==> config.mk <==
export PLATFORM = ihp-sg13g2
export DESIGN_NAME = deserializer_flat
export DESIGN_NICKNAME = d
export VERILOG_FILES = /design/src/rtl/deserializer_pkg.sv /design/src/rtl/deserializer_if.sv /design/src/rtl/deserializer.sv /design/src/flat_wrapper.sv
export SDC_FILE = /design/constraint.sdc
export NUM_CORES = 1
export LEC_CHECK = 0
export ABC_AREA = 1
export BUFFER_PORTS_ARGS = -buffer_cell sg13g2_buf_4
export CAP_MARGIN = 10
export CORE_UTILIZATION = 25
export CTS_CLUSTER_DIAMETER = 80
export DETAILED_ROUTE_END_ITERATION = 10
export SYNTH_ARGS = -nofsm -noshare
export SYNTH_HDL_FRONTEND = slang
export SYNTH_SLANG_ARGS = --single-unit
==> constraint.sdc <==
create_clock -name clk_i -period 1.4 [get_ports clk_i]
set_input_delay 0.21 -clock clk_i [delete_from_list [all_inputs] [get_ports clk_i]]
set_output_delay 0.21 -clock clk_i [all_outputs]
set_load 0.005 [all_outputs]
==> src/rtl/deserializer_pkg.sv <==
// ============================================================================
// Module   : deserializer_pkg
// Purpose  : Shared widths, defaults and state type for the serial-link receiver.
// Revision : 1.0 - initial release
// ============================================================================
`default_nettype none

package deserializer_pkg;

    localparam int DATA_W          = 16;
    localparam int MOD_W           = 4;
    localparam int CNT_W           = 5;
    localparam int MIN_LEN_DEFAULT = 3;

    typedef enum logic [0:0] {
        IDLE = 1'b0,
        RECV = 1'b1
    } state_t;

endpackage

`default_nettype wire

==> src/rtl/deserializer_if.sv <==
// ============================================================================
// Module   : deserializer_if
// Purpose  : Serial input and parallel output bundle of the deserializer.
//            DESERIALIZER_DROP_CNT_EN adds the runt drop counter output.
// Revision : 1.0 - initial release
// ============================================================================
`default_nettype none

interface deserializer_if;
    import deserializer_pkg::*;

    logic               ser_data_i;
    logic               ser_data_val_i;
    logic [DATA_W-1:0]  data_o;
    logic [MOD_W-1:0]   data_mod_o;
    logic               data_val_o;
    logic               busy_o;
`ifdef DESERIALIZER_DROP_CNT_EN
    logic [15:0]        drop_cnt_o;

    modport slave (
        input  ser_data_i, ser_data_val_i,
        output data_o, data_mod_o, data_val_o, busy_o, drop_cnt_o
    );
    modport master (
        output ser_data_i, ser_data_val_i,
        input  data_o, data_mod_o, data_val_o, busy_o, drop_cnt_o
    );
`else
    modport slave (
        input  ser_data_i, ser_data_val_i,
        output data_o, data_mod_o, data_val_o, busy_o
    );
    modport master (
        output ser_data_i, ser_data_val_i,
        input  data_o, data_mod_o, data_val_o, busy_o
    );
`endif

endinterface

`default_nettype wire

==> src/rtl/deserializer.sv <==
// ============================================================================
// Module   : deserializer
// Purpose  : Reassembles MSB-first serial frames into left-aligned 16-bit words.
//            Optional macro DESERIALIZER_DROP_CNT_EN adds a saturating runt counter.
// Revision : 1.0 - initial release
// ============================================================================
`default_nettype none

module deserializer
    import deserializer_pkg::*;
#(
    parameter int DATA_W  = deserializer_pkg::DATA_W,
    parameter int MIN_LEN = MIN_LEN_DEFAULT
) (
    input  wire logic          clk_i,
    input  wire logic          arst_n_i,
    deserializer_if.slave      bus
);

    state_t             state_q, state_d;
    logic [CNT_W-1:0]   cnt_q, cnt_d;
    logic [DATA_W-1:0]  shift_q, shift_d;
    logic [DATA_W-1:0]  data_q, data_d;
    logic [MOD_W-1:0]   mod_q, mod_d;
    logic               val_q, val_d;

    logic               w_take_last;
    logic               w_end_short;
    logic               w_runt;
    logic [3:0]         w_bit_idx;

    assign w_take_last = (state_q == RECV) && bus.ser_data_val_i
                         && (cnt_q == CNT_W'(DATA_W - 1));
    assign w_end_short = (state_q == RECV) && !bus.ser_data_val_i;
    assign w_runt      = w_end_short && (cnt_q < CNT_W'(MIN_LEN));
    assign w_bit_idx   = 4'(DATA_W - 1) - cnt_q[3:0];

    always_ff @(posedge clk_i or negedge arst_n_i) begin
        if (!arst_n_i) begin
            state_q <= IDLE;
            cnt_q   <= '0;
            shift_q <= '0;
            data_q  <= '0;
            mod_q   <= '0;
            val_q   <= 1'b0;
        end else begin
            state_q <= state_d;
            cnt_q   <= cnt_d;
            shift_q <= shift_d;
            data_q  <= data_d;
            mod_q   <= mod_d;
            val_q   <= val_d;
        end
    end

    // A new frame always starts from a cleared register so untransmitted LSBs read as zero.
    always_comb begin
        state_d = state_q;
        cnt_d   = cnt_q;
        shift_d = shift_q;
        case (state_q)
            IDLE: begin
                if (bus.ser_data_val_i) begin
                    state_d = RECV;
                    cnt_d   = CNT_W'(1);
                    shift_d = {bus.ser_data_i, {(DATA_W-1){1'b0}}};
                end
            end
            RECV: begin
                if (bus.ser_data_val_i) begin
                    shift_d[w_bit_idx] = bus.ser_data_i;
                    cnt_d              = cnt_q + CNT_W'(1);
                    if (w_take_last) begin
                        state_d = IDLE;
                        cnt_d   = '0;
                    end
                end else begin
                    state_d = IDLE;
                    cnt_d   = '0;
                end
            end
            default: begin
                state_d = IDLE;
                cnt_d   = '0;
            end
        endcase
    end

    // A full frame reports mod 0; the emitted word includes the bit sampled this edge.
    always_comb begin
        data_d = data_q;
        mod_d  = mod_q;
        val_d  = 1'b0;
        if (w_take_last) begin
            data_d = shift_d;
            mod_d  = '0;
            val_d  = 1'b1;
        end else if (w_end_short && !w_runt) begin
            data_d = shift_q;
            mod_d  = cnt_q[MOD_W-1:0];
            val_d  = 1'b1;
        end
    end

    assign bus.data_o     = data_q;
    assign bus.data_mod_o = mod_q;
    assign bus.data_val_o = val_q;
    assign bus.busy_o     = (state_q == RECV);

`ifdef DESERIALIZER_DROP_CNT_EN
    logic [15:0] drop_cnt_q, drop_cnt_d;

    always_comb begin
        drop_cnt_d = drop_cnt_q;
        if (w_runt && (drop_cnt_q != 16'hFFFF)) begin
            drop_cnt_d = drop_cnt_q + 16'd1;
        end
    end

    always_ff @(posedge clk_i or negedge arst_n_i) begin
        if (!arst_n_i) begin
            drop_cnt_q <= '0;
        end else begin
            drop_cnt_q <= drop_cnt_d;
        end
    end

    assign bus.drop_cnt_o = drop_cnt_q;
`endif

endmodule

`default_nettype wire

==> src/flat_wrapper.sv <==
// flat-port wrapper written by rule: the top's interface ports become plain ports
module deserializer_flat import deserializer_pkg::*;
#(
    parameter int DATA_W  = deserializer_pkg::DATA_W,
    parameter int MIN_LEN = MIN_LEN_DEFAULT
)
  (clk_i, arst_n_i, bus_ser_data_i, bus_ser_data_val_i, bus_data_o, bus_data_mod_o, bus_data_val_o, bus_busy_o);
  deserializer_if bus_i ();
  input  wire logic clk_i;
  input  wire logic arst_n_i;
  input wire logic [$bits(bus_i.ser_data_i)-1:0] bus_ser_data_i;
  input wire logic [$bits(bus_i.ser_data_val_i)-1:0] bus_ser_data_val_i;
  output wire logic [$bits(bus_i.data_o)-1:0] bus_data_o;
  output wire logic [$bits(bus_i.data_mod_o)-1:0] bus_data_mod_o;
  output wire logic [$bits(bus_i.data_val_o)-1:0] bus_data_val_o;
  output wire logic [$bits(bus_i.busy_o)-1:0] bus_busy_o;
  assign bus_i.ser_data_i = bus_ser_data_i;
  assign bus_i.ser_data_val_i = bus_ser_data_val_i;
  assign bus_data_o = bus_i.data_o;
  assign bus_data_mod_o = bus_i.data_mod_o;
  assign bus_data_val_o = bus_i.data_val_o;
  assign bus_busy_o = bus_i.busy_o;
  deserializer #(.DATA_W(DATA_W), .MIN_LEN(MIN_LEN)) u_core (.clk_i(clk_i), .arst_n_i(arst_n_i), .bus(bus_i));
endmodule
==> run metrics, run 1 <==
Post-CTS Resized 0; n_diodes 0; Synth Cell Area approximately 3700 µm²; Hold Buf Count CTS 0; CP Max Fanout 8; Max Root-Sink Buffers 2; Worst Clk Skew a little over 4 ps; Metal3 wire len roughly 3.1 mm; antenna violations before repair 0; Yosys warning count 1; worst skew pair latency around 220 ps; Worst Setup Path Type register to register; Via density 5.80; Ports 26; GP Congestion about 0.47; die span in x approximately 160 µm; fin crit period between 1000 and 1500 ps; Clock Pin Slew Worst Setup and Hold Paths ~50 ps; drt pass-1 iters 4; Clock Sinks 43; die height between 150 and 200 µm; final clock period utilization by the worst path 0.831; vias 1641; HPWL Detailed 4.75 mm; Filler cells 972; crit path capture type register; Post-Syn Instances 230; Final Setup Violations 0; Post-Route Setup TNS 0 ps; die area 24600 µm²; max-fanout violation count 0; RSZ-0062 raised after global routing false; DRT Wirelength 6.15 mm; WL Metal2 roughly 2.9 mm; antenna viol nets, final 0; most common cell after layout, fill and taps aside dfrbpq_1; achievable clock frequency roughly 860 MHz; # Max-Cap Violations 0; Yosys top cell area share 0.567; post-synthesis sequential area ratio 0.567; cell taking the most area after synthesis dfrbpq_1; CTS tree done; clock root cell buf_4; GRT Total Usage 0.0357; Synth cell types 20; Num CTS Buffers 9; ranking of synthesized cells by area dfrbpq_1, o21ai_1, nand2_1, nand3_1, inv_1; number of global-route vias before repair ~1.7k; # H-tree levels 3; core area 14200 µm²; area growth from synthesis to final layout 15.2%; Setup crit start kind register; Rel. slew slack 0.876; outcome completed; DR iter-0 viols 63; worst path required time ~1500 ps; largest net degree at the start of global routing 9; ratio of cells with drive above 1 in the final layout 0.191; num tapcells 0; grt ovf 0; global-route wire length before repair approximately 10 mm; VDD IR-drop max roughly 0.015 V; post-CTS setup buffers 0; Hold Crit Class input port to register; I/O Buffers 25; Avg Cell Area, Syn between 15 and 20 µm²; Cell Rows 31; Metal4 Wirelength approximately 120 µm; Final Hold Viols 0; final worst setup slack about 240 ps; Post-Place Setup Slack 258 ps; most frequent cells in the layout dfrbpq_1, nand2_1, o21ai_1; initial core utilization 0.261; syn nets approximately 230; routed len/inst 21.7 µm; worst slew pin tran just over 300 ps; nets approximately 280; Slew Limit Fails 0; WP data arrival between 1000 and 1500 ps; Yosys reg bits 43; DR top layer Metal4; LEAKAGE ~640 nW; DRC 0; Power Density ~700 nW/µm²
-- Yosys cell counts --
library cell and n:
nor2_1 10, a21oi_2 2, o21ai_1 37, nor3_2 2
nor2b_2 1, dfrbpq_1 43, nand2_2 9, inv_2 1
nor2b_1 1, a22oi_1 3, nor3_1 1, nand2_1 38
inv_1 31, nand3_1 25, nor2_2 4, nand4_1 1
buf_8 4, buf_1 3, a21oi_1 13, nand3b_1 1
-- cells by family (layout without fill, tap and decap cells) --
group,count (synthesis),in the layout,share of synthesized area
AND/OR/NAND/NOR,93,93,0.216
AO/OA/AOI/OAI,55,55,0.139
flip-flops,43,43,0.567
buffers and inverters,39,92,0.0786
-- where the power goes --
| part | switching, mW | total [mW] | internal [mW] |
|---|---|---|---|
| Sequential | 0.0830 | 2.02 | 1.94 |
| Clock | 0.269 | 0.517 | 0.247 |
| Combinational | 0.182 | 0.445 | 0.263 |
-- stage by stage --
step,std cells,power [mW],hold slack [ps],area [µm²],utilization
2_1_floorplan,230,2.20,262,3720,-
3_3_place_gp,269,2.50,287,4120,0.290
4_1_cts,283,3.02,182,4280,0.301
3_5_place_dp,269,2.51,294,4120,0.290
6_report,283,2.98,194,4280,0.301
5_1_grt,283,3.11,186,4280,0.301
-- registers in the layout (all words and copies together) (netlist names) --
register	cells
u_core.bus.data_o	16
u_core.shift_q	16
u_core.cnt_q	5
u_core.bus.data_mod_o	4
u_core.bus.busy_o	1
u_core.bus.data_val_o	1
-- worst max-delay path: stages, from the launching register on --
cell      delay, ps
dfrbpq_1        260
nand2_2         140
nor2_2           90
nand3_1         120
nand2_2         120
buf_1           200
nor2_1           70
a21oi_1          60
-- routing by layer --
metal	global-route usage	vias up
Metal5	0	-
Metal2	0.0775	728
Metal1	-	893
Metal3	0.0660	20
Metal4	0	0
-- path summary, 6_finish.rpt --
path / from / to / slack [ps] / cells after the start
max in group asynchronous: arst_n_i / u_core.shift_q[15] / 810 / 3
min: bus_ser_data_val_i / u_core.cnt_q[0] / 190 / 3
max: u_core.cnt_q[1] / u_core.bus.data_o[1] / 240 / 7
max reg2reg: u_core.cnt_q[1] / u_core.bus.data_o[1] / 240 / 7
min reg2reg: u_core.shift_q[15] / u_core.bus.data_o[15] / 300 / 2
min in group asynchronous: arst_n_i / u_core.bus.busy_o / 200 / 1
-- area by class of cell --
class	instances	area [µm²]	area share
clock buffers	9	131	0.0305
repair buffers	46	523	0.122
multi-input cells	148	1320	0.308
clock inverters	5	27.2	0.00636
inverters	32	176	0.0411
flip-flops and latches	43	2110	0.492
(Power assumes the default switching activity.)
==> inputs of run 2 (changes only) <==
- clock period: 1.4 -> 1.2 ns (I/O delays scaled with it)
==> run 2 against run 1 <==
Largest cell class unchanged. Largest power group unchanged. Critical path type unchanged. Combinational power increased by 18%. Sequential power increased by 17%. Highest routed layer is now Metal5. Core utilization increased by 0.52 points. Power increased by 18%.
==> run metrics, run 2 (synthesis gave the netlist of run 1 again) <==
outcome completed; Cell Int Power 2.86 mW; Worst Clk Skew approximately 7.8 ps; Hold Crit Class input port to register; global-route wire length before repair 10.6 mm; CP max stage delay approximately 240 ps; Slew Limit Fails 0; DR top layer Metal5; design area between 4000 and 5000 µm²; clock root cell buf_4; Hold Buf Count CTS 0; crit path capture type register; Clock Pin Slew Worst Setup and Hold Paths about 50 ps; Metal4 Wirelength approximately 230 µm; Power Density between 800 and 900 nW/µm²; antenna violations before repair 0; Comb power frac 0.150; Max Root-Sink Buffers 2; CP Max Fanout 8; antenna viol nets, final 0; Setup crit start kind register; nets about 290; die height approximately 160 µm; Rel. slew slack 0.875; grt ovf 0; num tapcells 0; initial core utilization 0.261; slowest stage cell, crit path dfrbpq_1; WL Metal2 approximately 3.2 mm; Clock Sinks 43; Final Hold Viols 0; LEAKAGE approximately 640 nW; Final Setup Violations 0; # Max-Cap Violations 0; post-place instance area about 4100 µm²; GP Congestion roughly 0.47; Via density between 5 and 6; die area roughly 25000 µm²; largest net degree at the start of global routing 9; GRT Total Usage 0.0391; Tot Pwr between 3 and 4 mW; worst path required time between 1000 and 1500 ps; most frequent cells in the layout dfrbpq_1, nand2_1, o21ai_1; Post-Place Setup Slack ~45 ps; VDD IR-drop max between 0.02 and 0.03 V; CTS tree done; n_diodes 0; Net Sw Frac 0.185; DR iter-0 viols between 80 and 90; area growth from synthesis to final layout 17.2%; WP data arrival between 1000 and 1500 ps; routed len/inst ~23 µm; worst skew pair latency ~230 ps; Filler cells ~960; die span in x between 150 and 200 µm; Ports 26; Post-Route Setup TNS 0 ps; fin crit period 1110 ps; Sw Pwr approximately 0.65 mW; DRC 0; Cell Rows 31; Metal3 wire len around 3.2 mm; core area 14200 µm²; # H-tree levels 3; CP Cell Sequence nand2_2 -> nor2_2 -> nand3_1 -> nand2_2 -> buf_1 -> nand2_1 -> o21ai_1; most used cell, CP nand2_2; HPWL Detailed just under 5 mm; most common cell after layout, fill and taps aside dfrbpq_1; max-fanout violation count 0; sequential power share 0.671; Worst Setup Path Type register to register; worst slew pin tran between 300 and 400 ps; ratio of cells with drive above 1 in the final layout 0.195; vias ~1.7k; I/O Buffers 25; Num CTS Buffers 9; drt pass-1 iters 4; Clock power frac 0.179; final worst setup slack about 94 ps; RSZ-0062 raised after global routing false; DRT Wirelength roughly 6.6 mm; number of global-route vias before repair between 1.5k and 2k; final clock period utilization by the worst path 0.921; achievable clock frequency roughly 900 MHz
-- run 2: changes by cell type in the layout (fill, tap and decap cells not counted), sizes merged --
cell  before  now
buf       55   65
-- run 2: final timing paths --
check | start | end | slack (ps) | cells after the start
max | u_core.cnt_q[0] | u_core.bus.data_o[4] | 90 | 7
min | bus_ser_data_val_i | u_core.cnt_q[0] | 190 | 3
max reg2reg | u_core.cnt_q[0] | u_core.bus.data_o[4] | 90 | 7
min reg2reg | u_core.shift_q[15] | u_core.bus.data_o[15] | 300 | 2
max in group asynchronous | arst_n_i | u_core.bus.data_o[13] | 760 | 2
min in group asynchronous | arst_n_i | u_core.bus.data_o[5] | 280 | 2
-- run 2: power by group through the flow --
stage	combinational [mW]	sequential, mW	clock [mW]
2_1_floorplan	0.202	2.37	0
3_3_place_gp	0.534	2.38	0
3_5_place_dp	0.537	2.38	0
4_1_cts	0.544	2.36	0.654
5_1_grt	0.598	2.38	0.702
6_report	0.527	2.36	0.627
-- run 2: per-layer routing --
layer / track usage / vias to the layer above
Metal5: 0 / -
Metal1: - / 917
Metal3: 0.0702 / 38
Metal2: 0.0877 / 746
Metal4: 0 / 2
-- run 2: repair_timing --
action,in CTS,in global routing
setup endpoints to repair,0,8
setup buffers,0,6
resized for setup,0,3
-- run 2: critical path: cells and delay by family (launching register included) --
family,cells,cell delay (ps)
DFF,1,240
and+or+nand+nor,5,530
buffers and inverters,1,160
AOI/OAI and AO/OA,1,50
-- run 2: stage by stage --
stage,instances,util,hold slack [ps]
2_1_floorplan,230,-,262
3_3_place_gp,273,0.291,287
3_5_place_dp,273,0.291,289
4_1_cts,287,0.303,151
5_1_grt,293,0.306,181
6_report,293,0.306,189
-- run 2: cell type report --
type / count / area [µm²] / share of cell area
multi-input cells: 148 / 1320 / 0.304
flip-flops and latches: 43 / 2110 / 0.484
clock inverters: 5 / 27.2 / 0.00625
clock buffers: 9 / 131 / 0.0300
inverters: 32 / 176 / 0.0404
repair buffers: 56 / 591 / 0.136
